<file path="src/rtl/front_panel_ctrl.sv">
// front_panel_ctrl: Altair console sequencer; define FP_PROTECT_EN for the 1 KB-block protect map
module front_panel_ctrl #(
  parameter int SETTLE_CYCLES = 16,
  parameter int ACK_TIMEOUT = 255
) (
  input  logic        clk,
  input  logic        reset,
  input  logic [1:0]  switches_status [0:24],
  output logic [0:35] leds_status,
  input  logic [15:0] cpu_addr_in,
  input  logic [7:0]  cpu_data_in,
  input  logic [9:0]  cpu_status_in,
  output logic        cpu_run,
  output logic        cpu_reset,
  output logic        cpu_step,
  output logic [15:0] mem_addr,
  output logic [7:0]  mem_wdata,
  output logic        mem_we,
  output logic        mem_req,
  input  logic        mem_ack,
  input  logic [7:0]  mem_rdata
);
  localparam logic [2:0] OFF = 3'd0, RUN = 3'd1, IDLE = 3'd2, RD_REQ = 3'd3, WR_REQ = 3'd4, STEP = 3'd5;
  localparam int CW = $clog2(SETTLE_CYCLES + 1);
  localparam int TW = $clog2(ACK_TIMEOUT + 1);
  logic [2:0] state;
  logic [15:0] addr_reg, na, sw_addr, sw_hi;
  logic [7:0] data_reg;
  logic [TW-1:0] tmo;
  logic [1:0] smp [16:22];
  logic [1:0] com [16:22];
  logic [1:0] com_d [16:22];
  logic [CW-1:0] cnt [16:22];
  logic [18:22] fire;
  logic on, stop, prot_hit, prot_led, unused_ok;
  always_comb begin
    for (int i = 0; i < 16; i++) begin
      sw_addr[i] = switches_status[i][0];
      sw_hi[i] = switches_status[i][1];
    end
    for (int i = 18; i <= 22; i++) fire[i] = com_d[i] == 2'd0 && com[i] != 2'd0;
  end
  assign on = com[16] != 2'd0;
  assign stop = com[17] != 2'd0;
  assign na = com[19][1] ? addr_reg : addr_reg + 16'd1;
`ifdef FP_PROTECT_EN
  logic [63:0] pmap;
  assign prot_hit = pmap[na[15:10]];
  assign prot_led = pmap[addr_reg[15:10]];
  assign unused_ok = ^{sw_hi, switches_status[23], switches_status[24]};
`else
  assign prot_hit = 1'b0;
  assign prot_led = 1'b0;
  assign unused_ok = ^{sw_hi, switches_status[23], switches_status[24], fire[21], com[21]};
`endif
  // A switch value commits only after it has held steady for SETTLE_CYCLES samples
  always_ff @(posedge clk or posedge reset) begin
    if (reset) begin
      for (int i = 16; i <= 22; i++) begin
        smp[i] <= '0;
        com[i] <= '0;
        com_d[i] <= '0;
        cnt[i] <= '0;
      end
    end else begin
      for (int i = 16; i <= 22; i++) begin
        com_d[i] <= com[i];
        if (switches_status[i] != smp[i]) begin
          smp[i] <= switches_status[i];
          cnt[i] <= '0;
        end else if (cnt[i] != CW'(SETTLE_CYCLES - 1)) cnt[i] <= cnt[i] + 1'b1;
        else com[i] <= smp[i];
      end
    end
  end
  always_ff @(posedge clk or posedge reset) begin
    if (reset) begin
      state <= OFF;
      cpu_run <= 1'b0;
      cpu_reset <= 1'b0;
      cpu_step <= 1'b0;
      mem_req <= 1'b0;
      mem_we <= 1'b0;
      mem_addr <= '0;
      mem_wdata <= '0;
      addr_reg <= '0;
      data_reg <= '0;
      tmo <= '0;
      leds_status <= '0;
`ifdef FP_PROTECT_EN
      pmap <= '0;
`endif
    end else begin
      cpu_reset <= 1'b0;
      cpu_step <= 1'b0;
      leds_status <= state == OFF ? 36'd0 :
                     state == RUN ? {cpu_status_in, 2'b00, cpu_data_in, cpu_addr_in} :
                     {1'b0, prot_led, 8'd0, 1'b1, 1'b0, data_reg, addr_reg};
      if (!on && state != OFF) begin
        state <= OFF;
        cpu_run <= 1'b0;
        mem_req <= 1'b0;
        mem_we <= 1'b0;
      end else begin
        case (state)
          OFF: if (on) begin
            cpu_reset <= 1'b1;
            cpu_run <= !stop;
            state <= stop ? IDLE : RUN;
          end
          RUN: if (stop) begin
            cpu_run <= 1'b0;
            addr_reg <= cpu_addr_in;
            data_reg <= cpu_data_in;
            state <= IDLE;
          end else if (fire[20] && com[20][1]) begin
            cpu_reset <= 1'b1;
            addr_reg <= '0;
          end
          IDLE: if (!stop) begin
            cpu_run <= 1'b1;
            state <= RUN;
          end else if (fire[20]) begin
            cpu_reset <= com[20][1];
            if (com[20][1]) addr_reg <= '0;
          end else if (fire[18]) begin
            addr_reg <= com[18][1] ? sw_addr : addr_reg + 16'd1;
            state <= RD_REQ;
          end else if (fire[19]) begin
            addr_reg <= na;
            data_reg <= sw_addr[7:0];
            state <= prot_hit ? RD_REQ : WR_REQ;
          end else if (fire[22]) begin
            cpu_step <= 1'b1;
            state <= STEP;
          end
`ifdef FP_PROTECT_EN
          else if (fire[21]) pmap[addr_reg[15:10]] <= com[21][1];
`endif
          RD_REQ, WR_REQ: if (!mem_req) begin
            mem_req <= 1'b1;
            mem_we <= state == WR_REQ;
            mem_addr <= addr_reg;
            mem_wdata <= data_reg;
            tmo <= '0;
          end else if (mem_ack) begin
            mem_req <= 1'b0;
            mem_we <= 1'b0;
            if (state == RD_REQ) data_reg <= mem_rdata;
            state <= state == WR_REQ ? RD_REQ : IDLE;
          end else if (tmo == TW'(ACK_TIMEOUT - 1)) begin
            mem_req <= 1'b0;
            mem_we <= 1'b0;
            data_reg <= 8'hFF;
            state <= IDLE;
          end else tmo <= tmo + 1'b1;
          STEP: begin
            addr_reg <= cpu_addr_in;
            data_reg <= cpu_data_in;
            state <= IDLE;
          end
          default: state <= OFF;
        endcase
      end
    end
  end
endmodule
</file>
<file path="config.mk">
export PLATFORM = ihp-sg13g2
export DESIGN_NAME = front_panel_ctrl
export DESIGN_NICKNAME = d
export VERILOG_FILES = /design/src/rtl/front_panel_ctrl.sv
export SDC_FILE = /design/constraint.sdc
export NUM_CORES = 1
export LEC_CHECK = 0
export CELL_PAD_IN_SITES_DETAIL_PLACEMENT = 0
export CELL_PAD_IN_SITES_GLOBAL_PLACEMENT = 1
export CORE_MARGIN = 17
export CORE_UTILIZATION = 38
export DETAILED_ROUTE_END_ITERATION = 7
export DONT_BUFFER_PORTS = 1
export GPL_ROUTABILITY_DRIVEN = 1
export GPL_TIMING_DRIVEN = 0
export PLACE_DENSITY = 0.73
export SYNTH_ARGS = -nofsm -noshare
export SYNTH_HDL_FRONTEND = slang
export SYNTH_SLANG_ARGS = --single-unit
export TNS_END_PERCENT = 5
</file>
<file path="constraint.sdc">
create_clock -name clk -period 4.1 [get_ports clk]
set_input_delay 0.82 -clock clk [delete_from_list [all_inputs] [get_ports clk]]
set_output_delay 0.82 -clock clk [all_outputs]
set_load 0.03 [all_outputs]
</file>
== Word level (Yosys, flattened, before mapping) ==
Index checks and enable logic that the tools add are counted.
Storage, ports and cells
  register bits: 162
  output and inout port bits: 65
Operators by class
  add/sub/neg operators: 8
  eq/ne operators: 40
  mux-type cells: 80
  bitwise operators: 14
  reductions and logical operators: 44
Operators by type and width (number)
  2-to-1 mux 16 bit: 9
  2-to-1 mux 8 bit: 12
  2-to-1 mux 36 bit: 2
  2-to-1 mux 5 bit: 12
  case mux 16 bit (3 select lines): 1
  2-to-1 mux 3 bit: 11
  case mux 8 bit (4 select lines): 1
  adder 5 x 1 -> 5 bit, second input constant: 6
  inequality test 5 x 4 -> 1 bit, second input constant: 6
  2-to-1 mux 1 bit: 28
  nonzero test 2 bit: 13
  adder 16 x 1 -> 16 bit, second input constant: 1
  inequality test 2 bit, second input constant: 8
  inequality test 4 bit, second input constant: 4
  inequality test 3 bit, second input constant: 5
  case mux 3 bit (5 select lines): 1
  NOT 1 bit: 14
  AND reduction 2 bit: 7
  inequality test 2 bit: 6
  AND reduction 10 bit: 1
  inequality test 3 x 2 -> 1 bit, second input constant: 3
  adder 8 x 1 -> 8 bit, second input constant: 1
  == test 8 bit, second input constant: 1
  zero test 2 bit: 4
  17 further kinds: 29

== Longest topological paths before layout ==
Gate-level depths: netlist of run 1.
  depth in word-level cells: 9
  mapped depth: 9
  mapped depth without buffers: 6

== Worst setup path before layout of run 1 ==
No wires, ideal clock.
  kind: input to register
  start: input port mem_ack
  end: register data_reg[0]
  setup time: 122 ps
  data arrival time: 1436 ps
  slack: 2542 ps
  cell stages on the path: 5
  cells stage by stage: buf_1 > nand3_1 > and4_1 > buf_2 > mux2_1
On the way
  cells in the longest elaborated chain, start to end: 3
  elaborated cells between the ends (all ways): 6
  classes of those cells: 2 x eq/ne; 3 x mux; 1 x reduce/logical
Ends and longest elaborated chain
  from (decl): line 20  | input logic mem_ack,
  2-to-1 mux 8 bit: line 146  | end else if (mem_ack) begin
  2-to-1 mux 8 bit: line 140  | RD_REQ, WR_REQ: if (!mem_req) begin
  case mux 8 bit (4 select lines): line 105  | case (state)
  to (signal assigned): line 114  | data_reg <= cpu_data_in;
  to (signal assigned): line 149  | if (state == RD_REQ) data_reg <= mem_rdata;
  to (signal assigned): line 159  | data_reg <= cpu_data_in;
  to (decl): line 28  | logic [7:0] data_reg;
Several ways; a longest one is shown, not always the timed one. The select of a mux whose other input is x is not followed.
A chain may end at the register's enable or synchronous reset.

== Final worst setup path of run 1 ==
  start: register state[0]
  end: register addr_reg[8]
On the way
  cells in the longest elaborated chain, start to end: 4
  elaborated cells between the ends (all ways): 14
  classes of those cells: 8 x eq/ne; 1 x mux; 1 x bitwise; 4 x reduce/logical
Ends and longest elaborated chain
  from (decl): line 26  | logic [2:0] state;
  from (signal assigned): line 109  | state <= stop ? IDLE : RUN;
  from (signal assigned): line 132  | state <= prot_hit ? RD_REQ : WR_REQ;
  from (signal assigned): line 150  | state <= state == WR_REQ ? RD_REQ : IDLE;
  parallel branches: the longest is 4 deep, another holds AND reduction 7 bit
  to (signal assigned): line 113  | addr_reg <= cpu_addr_in;
  to (signal assigned): line 127  | addr_reg <= com[18][1] ? sw_addr : addr_reg + 16'd1;
  to (signal assigned): line 130  | addr_reg <= na;
  to (decl): line 27  | logic [15:0] addr_reg, na, sw_addr, sw_hi;
Parallel ways; which one is timed is not known.

==> summary.md, run 1 <==
| Metric | Value |
|---|---|
| Run status | complete, but fails checks |
| Failing checks | fanout limit |
| Clk slew on worst S/H paths | 30 ps |
| Reg power frac | 53.5% |
| Max Used Layer | Metal5 |
| Total power | approximately 4.6 mW |
| Die X-Extent | 225 um |
| Setup Skew | between 20 and 25 ps |
| Sw Share | a little over a fifth |
| Top post-synthesis cells by area | dfrbpq_1, mux2_1, o21ai_1 |
| Ratio of final minimum period to clock period | between 40 and 50% |
| Gate power share | a little over a tenth |
| Critical R2R Capture | addr_reg[8] |
| Via density | 6.49 |
| Largest register FFs | 35 |
| Setup TNS | 0 ps |
| Max Slew Vio Count | 0 |
| Mapped Nets | between 800 and 900 |
| Wire length on Metal4 | ~1100 um |
| Reg-to-reg startpoint | state[0] |
| Clk sink count | roughly 160 |
| Critical-path maximum fanout | 8 |
| TritonCTS buffer count | about 50 |
| Io pins | 160 |
| DRC Markers | 0 |
| Synth warn | 1 |
| Skew-Pair Late Insertion Delay | 380 ps |
| Netlist cell types | 34 |
| Die Y | around 220 um |
| Setup crit end | addr_reg[8] |
| Cells after Synth | around 760 |
| Setup violations, final | 0 |
| DR WL/cell | 32.4 um |
| Fmax achieved | a little over 500 MHz |
| Filler Cells Inserted | ~2100 |
| Fraction of final layout cells sized beyond drive strength 1 | under 10% |
| Worst vdd ir | a little under 6000 uV |
| Post-CTS resize count | 0 |
| Share of Yosys cell area claimed by the top area cell type | 57.0% |
| Clock buffer depth | 3 |
| WL final | approximately 28000 um |
| Sw power | 988 uW |
| Mapped Area | about 0.014 mm^2 |
| Htree depth | 5 |
| PortBufs | 0 |
| CTS tree | built |
| GPL Wtd Cong | 0.508 |
| Kind of end point of the critical path | flip-flop |
| Tap Cells | 0 |
| P_leak | 1310 nW |
| Num rows | 49 |
| CP Data Required Time | approximately 4400 ps |
| Top reg by flops | leds_status |
| DR pass1 iterations | 4 |
| Global-route wire length before repair | between 40000 and 50000 um |
| Post-synth top area cell | dfrbpq_1 |
| Initial DRC Count | between 300 and 400 |
| R2R cell count | 12 |
| Hpwl dp | 21800 um |
| Post-DRT Antenna Nets | 0 |
| Relative max-transition margin | 88.4% |
| Hold Fails Final Rpt | 0 |
| Max-fanout violation count | 1 |
| Worst-Margin Slew | between 200 and 300 ps |
| Initial Utilization | approximately two fifths |
| Critical Path Start | state[0] |
| Critical path arrival | between 2000 and 2500 ps |
| Clk pwr share | 36.1% |
| Fin nets | 969 |
| Unrepaired setup endpoints after global routing | no |
| # hold bufs at CTS | 0 |
| CP Launch Type | flip-flop |
| Avg Inst Size Synth | around 18 um^2 |
| Number of global-route vias before repair | around 5900 |
| Core Region | 0.0353 mm^2 |
| Fin crit period | 1990 ps |
| Metal2 Wirelength | 13200 um |
| Largest net degree at the start of global routing | 17 |
| HP Class | flip-flop to flip-flop |
| Initial antenna violation count | 0 |
| Top flop regs | leds_status x35, cnt x30 |
| Total GRT Usage | under 10% |
| Internal power | 3.65 mW |
| GRT overflow | 0 |
| Maxcap violations | 0 |
| Number of synthesized register bits | about 160 |
| Die area | a little over 0.05 mm^2 |
| Area delta synth->final | 14.1% |
| Diodes inserted | 0 |
| Metal3 wire length | about 14000 um |
| Post-synthesis sequential area ratio | between 50% and 60% |
| R2R setup slack | roughly 2100 ps |
| Routed vias | roughly 5700 |
| Final core utilization | ~45% |
| Post-CTS Setup Inserts | 0 |
| Root Buffer | buf_8 |
| Critical path class | flip-flop to flip-flop |
| Power per cell area | 293 mW/mm^2 |
layout make-up:
type	instances	area, um^2	area share, %
Buffer	61	590	3.73
Timing Repair Buffer	61	443	2.80
Tie cell	1	7.26	0.0459
Inverter	21	114	0.724
Clock buffer	49	1500	9.52
Clock inverter	1	5.44	0.0345
Multi-Input combinational cell	518	5250	33.2
Sequential cell	161	7890	49.9
per-stage QoR:
stage                     worst slack, ps  instances  hold WS, ps  instance area (um^2)
after floorplan                       332        762          202                 13800
after global placement               -752        762          213                 13800
after detailed placement             1950        822          214                 14300
after CTS                            2100        872          224                 15800
after global routing                 1900        873          232                 15800
final                                2110        873          221                 15800
power groups by stage:
stage	combinational, mW	clock (mW)	sequential [mW]
2_1_floorplan	0.324	0	2.49
3_3_place_gp	0.431	0	2.53
3_5_place_dp	0.481	0	2.50
4_1_cts	0.481	1.69	2.49
5_1_grt	0.543	1.77	2.49
6_report	0.482	1.67	2.48
logic make-up after synthesis:
kind of cell	after synthesis	synth area share, %
buffers and inverters	82	5.08
muxes	47	6.16
AOI/OAI and AO/OA	169	11.9
xor gates and xnor gates	28	2.94
DFF	161	57.0
other	1	0.0524
and+or+nand+nor	274	16.9
cells in the final DEF, fill, tap and decap left out, drive strengths merged, types with 2 or more instances in the layout:
master | synthesis | layout
nor4 | 3 | 3
xor2 | 13 | 13
inv | 21 | 22
dfrbpq | 161 | 161
buf | 61 | 171
nand4 | 12 | 12
and3 | 7 | 7
a221oi | 8 | 8
nand3b | 2 | 2
and4 | 9 | 9
a21o | 5 | 5
a21oi | 37 | 37
and2 | 15 | 15
o21ai | 87 | 87
mux2 | 47 | 47
nor2b | 4 | 4
xnor2 | 15 | 15
nand3 | 15 | 15
a22oi | 32 | 32
nor2 | 63 | 63
nand2 | 106 | 106
or2 | 14 | 14
nor3 | 6 | 6
nand2b | 16 | 16
worst max-delay path: stages, from the launching register on:
cell	delay (ps)
dfrbpq_1	170
buf_4	80
buf_1	160
buf_1	150
buf_1	260
o21ai_1	90
o21ai_1	50
buf_2	120
buf_1	190
buf_1	160
buf_1	190
a22oi_1	130
o21ai_1	100
cells in the mapped netlist:
master and n:
buf_1 42, nor3_2 2, inv_1 21, nand3_1 15, nor2b_1 4, a221oi_1 8, or4_1 1, xor2_1 13
buf_2 10, or2_1 14, dfrbpq_1 161, nor2_1 61, buf_8 7, a21oi_1 37, nand4_1 12, xnor2_1 15
nand2b_2 1, and4_1 9, nor4_2 1, buf_4 2, nand2b_1 15, nand3b_1 2, a21o_1 5, a22oi_1 32
o21ai_1 87, nand2_1 106, and2_1 15, tielo 1, mux2_1 47, nor3_1 4, and3_1 7, nor2_2 2
or3_1 1, nor4_1 2
layer usage:
layer / vias up / GRT usage, %
Metal3: 95 / 13.2
Metal5: - / 0
Metal2: 2603 / 17.0
Metal1: 2964 / -
Metal4: 8 / 0
worst min-delay path by stage:
| stage | slack [ps] | end | start | depth (start not counted) |
|---|---|---|---|---|
| 4_1_cts | 220 | com_d[1] | com[1] | 0 |
| 5_1_grt | 230 | com_d[1] | com[1] | 0 |
| 2_1_floorplan | 200 | com_d[1] | com[1] | 0 |
| 6_report | 220 | com_d[0] | com[0] | 0 |
| 3_3_place_gp | 210 | com_d[0] | com[0] | 0 |
| 3_5_place_dp | 210 | com_d[1] | com[1] | 0 |
(Power assumes the default switching activity.)
==> inputs of run 2 (changes only) <==
- clock period: 4.1 -> 2 ns (I/O delays scaled with it)
==> run 2 against run 1 <==
- the run still ends with fanout limit unresolved
- die area unchanged
- critical path type unchanged
- sequential power increased by 110%
- combinational power increased by 110%
- critical endpoint is now mem_wdata[6]
==> summary.md, run 2 (synthesized netlist as in run 1, its figures left out) <==
| Metric | Value |
|---|---|
| Via density | 6.44 (-0.77%) |
| Final core utilization | 44.9% (+0.12 points) |
| Power per cell area | 600 mW/mm^2 (+100%) |
| Top flop regs | leds_status x35, cnt x30 |
| Run status | complete, but fails checks |
| HP Class | input pin to flip-flop |
| Fmax achieved | 548 MHz (+9.0%) |
| Diodes inserted | 0 (unchanged) |
| Filler Cells Inserted | 2047 (-0.87%) |
| Critical path class | flip-flop to flip-flop |
| CP Data Required Time | 2260 ps (-2090 ps) |
| Root Buffer | buf_8 |
| Worst vdd ir | 10700 uV (+82%) |
| DR pass1 iterations | 4 (unchanged) |
| Final WS setup | 177 ps (-1940 ps) |
| Maxcap violations | 0 (unchanged) |
| Final hold slack | 112 ps (-110 ps) |
| Routed vias | 5639 (-0.55%) |
| WHS Path Cells | 1 (+1) |
| Initial Utilization | 39.2% (unchanged) |
| Critical-path maximum fanout | 8 (unchanged) |
| WHS Endpoint | smp[10] |
| Gate power share | 10.6% (+0.2 points) |
| Clock buffer depth | 3 (unchanged) |
| Critical R2R Capture | mem_wdata[6] |
| Total power | 9.51 mW (+110%) |
| Multi-input logic area | 0.00525 mm^2 (unchanged) |
| CP Launch Type | flip-flop |
| Post-DRT Antenna Nets | 0 (unchanged) |
| Reg power frac | 53.5% (about the same) |
| Htree depth | 5 (unchanged) |
| Clk pwr share | 35.9% (-0.2 points) |
| Sw power | 2.03 mW (+110%) |
| Most frequent cells in the layout | dfrbpq_1, nand2_1, buf_1 |
| Worst slack, placed | -1.83 ps (-1950 ps) |
| Tap Cells | 0 (unchanged) |
| Global-route wire length before repair | 42700 um (unchanged) |
| Core Region | 0.0353 mm^2 (unchanged) |
| Skew-Pair Late Insertion Delay | 380 ps (about the same) |
| Finished Layout Cells | 875 (+0.23%) |
| Kind of end point of the critical path | flip-flop |
| TritonCTS buffer count | 49 (unchanged) |
| Die X-Extent | 225 um (unchanged) |
| Fraction of final layout cells sized beyond drive strength 1 | 9.03% (+0.55 points) |
| Largest net degree at the start of global routing | 17 (unchanged) |
| GPL Wtd Cong | 0.508 (about the same) |
| Unrepaired setup endpoints after global routing | no |
| Storage cell area | 0.00789 mm^2 (unchanged) |
| Die Y | 225 um (unchanged) |
| Dpl cells | 822 (unchanged) |
| GRT overflow | 0 (unchanged) |
| Critical path arrival | 2090 ps (-150 ps) |
| DR WL/cell | 32.4 um (about the same) |
| Setup violations, final | 0 (unchanged) |
| Die area | 0.0506 mm^2 (unchanged) |
| Ratio of final minimum period to clock period | 91.2% (+43 points) |
| R2R setup slack | 180 ps (-1940 ps) |
| WL final | 28300 um (+0.16%) |
| Max Slew Vio Count | 0 (unchanged) |
| Total GRT Usage | 7.46% (+0.0095 points) |
| Initial DRC Count | 363 (+1.1%) |
| Top reg by flops | leds_status |
| Number of global-route vias before repair | 5876 (-0.22%) |
| Failing checks | fanout limit |
| Commonest non-fill, non-tap cell in the layout | dfrbpq_1 |
| Critical Path Start | state[0] |
| Initial antenna violation count | 0 (unchanged) |
| Worst-Margin Slew | 290 ps (-0.141 ps) |
| Io pins | 160 (unchanged) |
| P_leak | 1320 nW (+0.43%) |
| Max-fanout violation count | 1 (unchanged) |
| Setup Skew | 25.1 ps (+1.06 ps) |
| Relative max-transition margin | 88.4% (about the same) |
| Clk slew on worst S/H paths | 30 ps (about the same) |
| DRC Markers | 0 (unchanged) |
| Hpwl dp | 21900 um (+0.73%) |
| Hold Fails Final Rpt | 0 (unchanged) |
| Largest register FFs | 35 (unchanged) |
| CTS tree | built |
| R2R cell count | 10 (-2) |
| Fin nets | 971 (+0.21%) |
| Sw Share | 21.3% (about the same) |
| PortBufs | 0 (unchanged) |
| Area delta synth->final | 14.4% |
| Internal power | 7.48 mW (+110%) |
| Clk sink count | 161 (unchanged) |
| Reg-to-reg startpoint | state[0] |
| Num rows | 49 (unchanged) |
| Fin crit period | 1820 ps (-164 ps) |
| HP Start | switches_status[14] |
run 2: power by group through the flow:
stage                     clock, mW  combinational (mW)  sequential, mW
after floorplan                   0               0.664            5.08
after global placement            0               0.888            5.14
after detailed placement          0               0.986            5.13
after CTS                      3.45               0.992            5.10
after global routing           3.61                1.12            5.12
final                          3.41                1.00            5.09
run 2: how the worst max path moves through the flow:
stage                         endpoint  depth (start not counted)
after floorplan            addr_reg[0]                          1
after global placement    mem_wdata[5]                          1
after detailed placement   addr_reg[0]                         12
after CTS                 mem_wdata[6]                          9
after global routing            tmo[7]                         11
final                     mem_wdata[6]                         10
run 2: layer usage:
metal | wire length, um | GRT usage [%]
Metal5 | 41 | 0
Metal3 | 13800 | 13.0
Metal2 | 13800 | 17.2
Metal4 | 639 | 0.0345
run 2: layout make-up:
type / count / area share (%)
buffer: 61 / 3.72
clock buffer: 49 / 9.50
clock inverter: 1 / 0.0344
inverter: 21 / 0.756
multi-input combinational: 518 / 33.1
sequential: 161 / 49.8
tie: 1 / 0.0458
timing repair buffer: 63 / 3.02
run 2: timing repair:
item | 4_1_cts | 5_1_grt
hold buffers | 0 | 0
endpoints found under the setup margin | 3 | 24
resized for setup | 1 | 2
pin swaps | 0 | 1
setup buffers | 0 | 2
run 2: critical path: stages, from the launching register on:
cell and delay [ps]:
dfrbpq_1 170, buf_4 80, buf_1 170, inv_1 170
mux2_1 220, nand2_1 110, nor2_2 90, buf_8 100
buf_2 110, buf_1 250, mux2_1 220
run 2: per-stage QoR:
| step | setup TNS, ps | cell area [um^2] |
|---|---|---|
| 3_3_place_gp | 0 | 13900 |
| 6_report | 0 | 15800 |
| 4_1_cts | 0 | 15800 |
| 5_1_grt | 0 | 15800 |
| 3_5_place_dp | -1.83 | 14300 |
| 2_1_floorplan | 0 | 13900 |
==> inputs of run 3 (changes only) <==
- ABC_AREA: default -> 1
- PLACE_DENSITY: 0.73 -> 0.74
==> run 3 against run 2 <==
- the run still ends with fanout limit unresolved
- critical path depth is 3 higher
- die area decreased by 4.0%
- sequential share of layout area increased by 2.3 points
- power rose by 18%
- register-to-register slack about the same
- global-route usage rose by 0.12 points
- core utilization barely moved
- critical endpoint is now data_reg[5]
- largest power group unchanged
==> summary.md, run 3 <==
| Metric | Value |
|---|---|
| Critical Path Start | state[1] |
| Critical-path maximum fanout | 8 (unchanged) |
| Reg-to-reg startpoint | state[1] |
| Power per cell area | 741 mW/mm^2 (+23%) |
| Largest register FFs | 35 (unchanged) |
| Top flop regs | leds_status x35, cnt x30 |
| Fraction of final layout cells sized beyond drive strength 1 | 9.56% (+0.53 points) |
| Synth warn | 1 (unchanged) |
| Die area | 0.0485 mm^2 (-4.0%) |
| R2R setup slack | 190 ps (about the same) |
| Htree depth | 5 (unchanged) |
| CTS tree | built |
| Mapped Nets | 880 (+2.7%) |
| Tap Cells | 0 (unchanged) |
| WHS Path Cells | 1 (unchanged) |
| Diodes inserted | 0 (unchanged) |
| CP Launch Type | flip-flop |
| Routed vias | 5479 (-2.8%) |
| Global-route wire length before repair | 41300 um (-3.4%) |
| Maxcap violations | 0 (unchanged) |
| Die Y | 220 um (-2.0%) |
| Setup violations, final | 0 (unchanged) |
| Final hold slack | 109 ps (-2.96 ps) |
| Fin nets | 985 (+1.4%) |
| Main synth FF type | dfrbpq_1 |
| Critical R2R Capture | data_reg[5] |
| Hold Fails Final Rpt | 0 (unchanged) |
| Num rows | 48 (-2.0%) |
| WHS Endpoint | smp[10] |
| Worst-Margin Slew | 382 ps (+92.2 ps) |
| Kind of end point of the critical path | flip-flop |
| CP max stage cell | dfrbpq_1 |
| Critical path class | flip-flop to flip-flop |
| Critical path arrival | 2050 ps (-40 ps) |
| Worst Path Buf+Inv | 7 (+1) |
| # hold bufs at CTS | 0 (unchanged) |
| Max-fanout violation count | 1 (unchanged) |
| Clk sink count | 161 (unchanged) |
| WL final | 27700 um (-2.4%) |
| CP Data Required Time | 2240 ps (-20 ps) |
| Run status | complete, but fails checks |
| TritonCTS buffer count | 49 (unchanged) |
| Root Buffer | buf_8 |
| Mapped Area | 0.0132 mm^2 (-4.7%) |
| P_leak | 1250 nW (-5.2%) |
| HP Class | input pin to flip-flop |
| Initial DRC Count | 212 (-42%) |
| Clock buffer depth | 3 (unchanged) |
| Fin crit period | 1810 ps (-10.8 ps) |
| DR pass1 iterations | 5 (+1) |
| Filler Cells Inserted | 2015 (-1.6%) |
| Die X-Extent | 220 um (-2.0%) |
| Via density | 6.16 (-4.4%) |
| DRC Markers | 0 (unchanged) |
| CP max stage delay | 200 ps (-50 ps) |
| Metal3 wire length | 12600 um (-8.8%) |
| Wire length on Metal4 | 580 um (-9.2%) |
| Unrepaired setup endpoints after global routing | no |
| Netlist cell types | 28 (-18%) |
| R2R cell count | 13 (+3) |
| Top reg by flops | leds_status |
| Top cells by count, synth | dfrbpq_1, nand2_1, o21ai_1 |
| PortBufs | 0 (unchanged) |
| Failing checks | fanout limit |
| Max Used Layer | Metal5 |
| Initial Utilization | 39.1% (-0.091 points) |
| DR WL/cell | 31.1 um (-3.9%) |
| Total power | 11.2 mW (+18%) |
| Critical-path cell list | inv_1 > nor2_1 > inv_1 > nor2_1 > inv_2 > nor2_1 > inv_1 > o21ai_1 > nand3_1 > buf_2 > buf_4 > buf_1 > o21ai_1 |
| Avg Inst Size Synth | 16.8 um^2 (-7.5%) |
| Worst vdd ir | 9350 uV (-12%) |
| Post-synthesis sequential area ratio | 59.8% (+2.8 points) |
| Fmax achieved | 552 MHz (+0.59%) |
| Number of synthesized register bits | 161 (unchanged) |
| Ratio of final minimum period to clock period | 90.6% (-0.54 points) |
| HP Start | switches_status[14] |
| Top-count cell post-synth | dfrbpq_1 |
| Post-synth top area cell | dfrbpq_1 |
| Metal2 Wirelength | 14400 um (+4.5%) |
| Largest net degree at the start of global routing | 17 (unchanged) |
| Top delay family on crit path | buffers and inverters |
| Commonest non-fill, non-tap cell in the layout | dfrbpq_1 |
| Total GRT Usage | 7.58% (+0.12 points) |
| Skew-Pair Late Insertion Delay | 380 ps (about the same) |
| Number of global-route vias before repair | 5695 (-3.1%) |
| Clk slew on worst S/H paths | 30 ps (about the same) |
| Setup Skew | 18.2 ps (-6.93 ps) |
| GPL Wtd Cong | 0.473 (-6.8%) |
| GRT overflow | 0 (unchanged) |
| Post-DRT Antenna Nets | 0 (unchanged) |
| Io pins | 160 (unchanged) |
| Relative max-transition margin | 84.8% (-3.7 points) |
| Hpwl dp | 21600 um (-1.6%) |
| Max Slew Vio Count | 0 (unchanged) |
| Area delta synth->final | 14.7% |
| Share of Yosys cell area claimed by the top area cell type | 59.8% (+2.8 points) |
| Cells after Synth | 785 (+3.0%) |
| Initial antenna violation count | 0 (unchanged) |
| Most frequent cells in the layout | dfrbpq_1, nand2_1, o21ai_1 |
| Top post-synthesis cells by area | dfrbpq_1, o21ai_1, nand2_1 |
| Core Region | 0.0337 mm^2 (-4.5%) |
## run 3: cell types whose count changed in the layout (fill, tap and decap cells not counted), sizes merged, moves of 11 or more
cell / change
a22oi: -22
and2: -11
buf: -25
inv: +71
mux2: -37
nand2: +17
nand3: +11
o21ai: +29
or2: -14
xor2: -13
## run 3: worst max path at each step
stage                   endpoint  slack (ps)  cells after the start
finish               data_reg[5]         190                     13
detailed placement   addr_reg[4]        -160                     15
CTS                 mem_wdata[5]          30                     13
floorplan           addr_reg[15]         550                     12
global route         addr_reg[8]          10                     13
global placement     data_reg[7]         120                     13
## run 3: cell families after synthesis
logic type,Yosys count,synth area share [%]
DFF,161,59.8
xor gates and xnor gates,20,2.20
AOI/OAI and AO/OA,180,13.0
muxes,10,1.38
buffers and inverters,137,6.63
and+or+nand+nor,276,16.9
other,1,0.0550
## run 3: layout make-up
cell class / count / area, um^2 / share of cell area, %
flip-flops and latches: 161 / 7890 / 52.1
clock buffers: 49 / 1500 / 9.94
multi-input cells: 486 / 4430 / 29.3
clock inverters: 1 / 5.44 / 0.0360
plain buffers: 45 / 368 / 2.43
repair buffers: 54 / 406 / 2.69
tie cells: 1 / 7.26 / 0.0480
inverters: 92 / 523 / 3.45
## run 3: what timing repair did
action	in CTS	in global routing
gates resized for setup	4	10
setup endpoints to repair	31	35
pin swaps	1	2
hold endpoints to repair	0	0
setup buffers	1	2
## run 3: through the flow
| step | cell area (um^2) | util [%] | setup TNS, ps | std cells | setup slack, ps |
|---|---|---|---|---|---|
| global placement | 13200 | 39.2 | 0 | 785 | 115 |
| global route | 15100 | 44.9 | 0 | 889 | 10.0 |
| CTS | 15100 | 44.8 | 0 | 887 | 31.4 |
| floorplan | 13200 | - | 0 | 785 | 551 |
| detailed placement | 13600 | 40.3 | -1540 | 836 | -160 |
| finish | 15100 | 44.9 | 0 | 889 | 187 |
## run 3: routing by layer
layer | GRT usage [%] | up-vias
Metal2 | 18.2 | 2490
Metal3 | 12.7 | 86
Metal5 | 0 | -
Metal4 | 0 | 4
Metal1 | - | 2899
## run 3: where the power goes
| part | internal (mW) | total [mW] | switching [mW] |
|---|---|---|---|
| clock network | 2.37 | 3.42 | 1.05 |
| registers | 5.48 | 6.23 | 0.745 |
| logic | 0.545 | 1.57 | 1.03 |
| total | 8.40 | 11.2 | 2.82 |
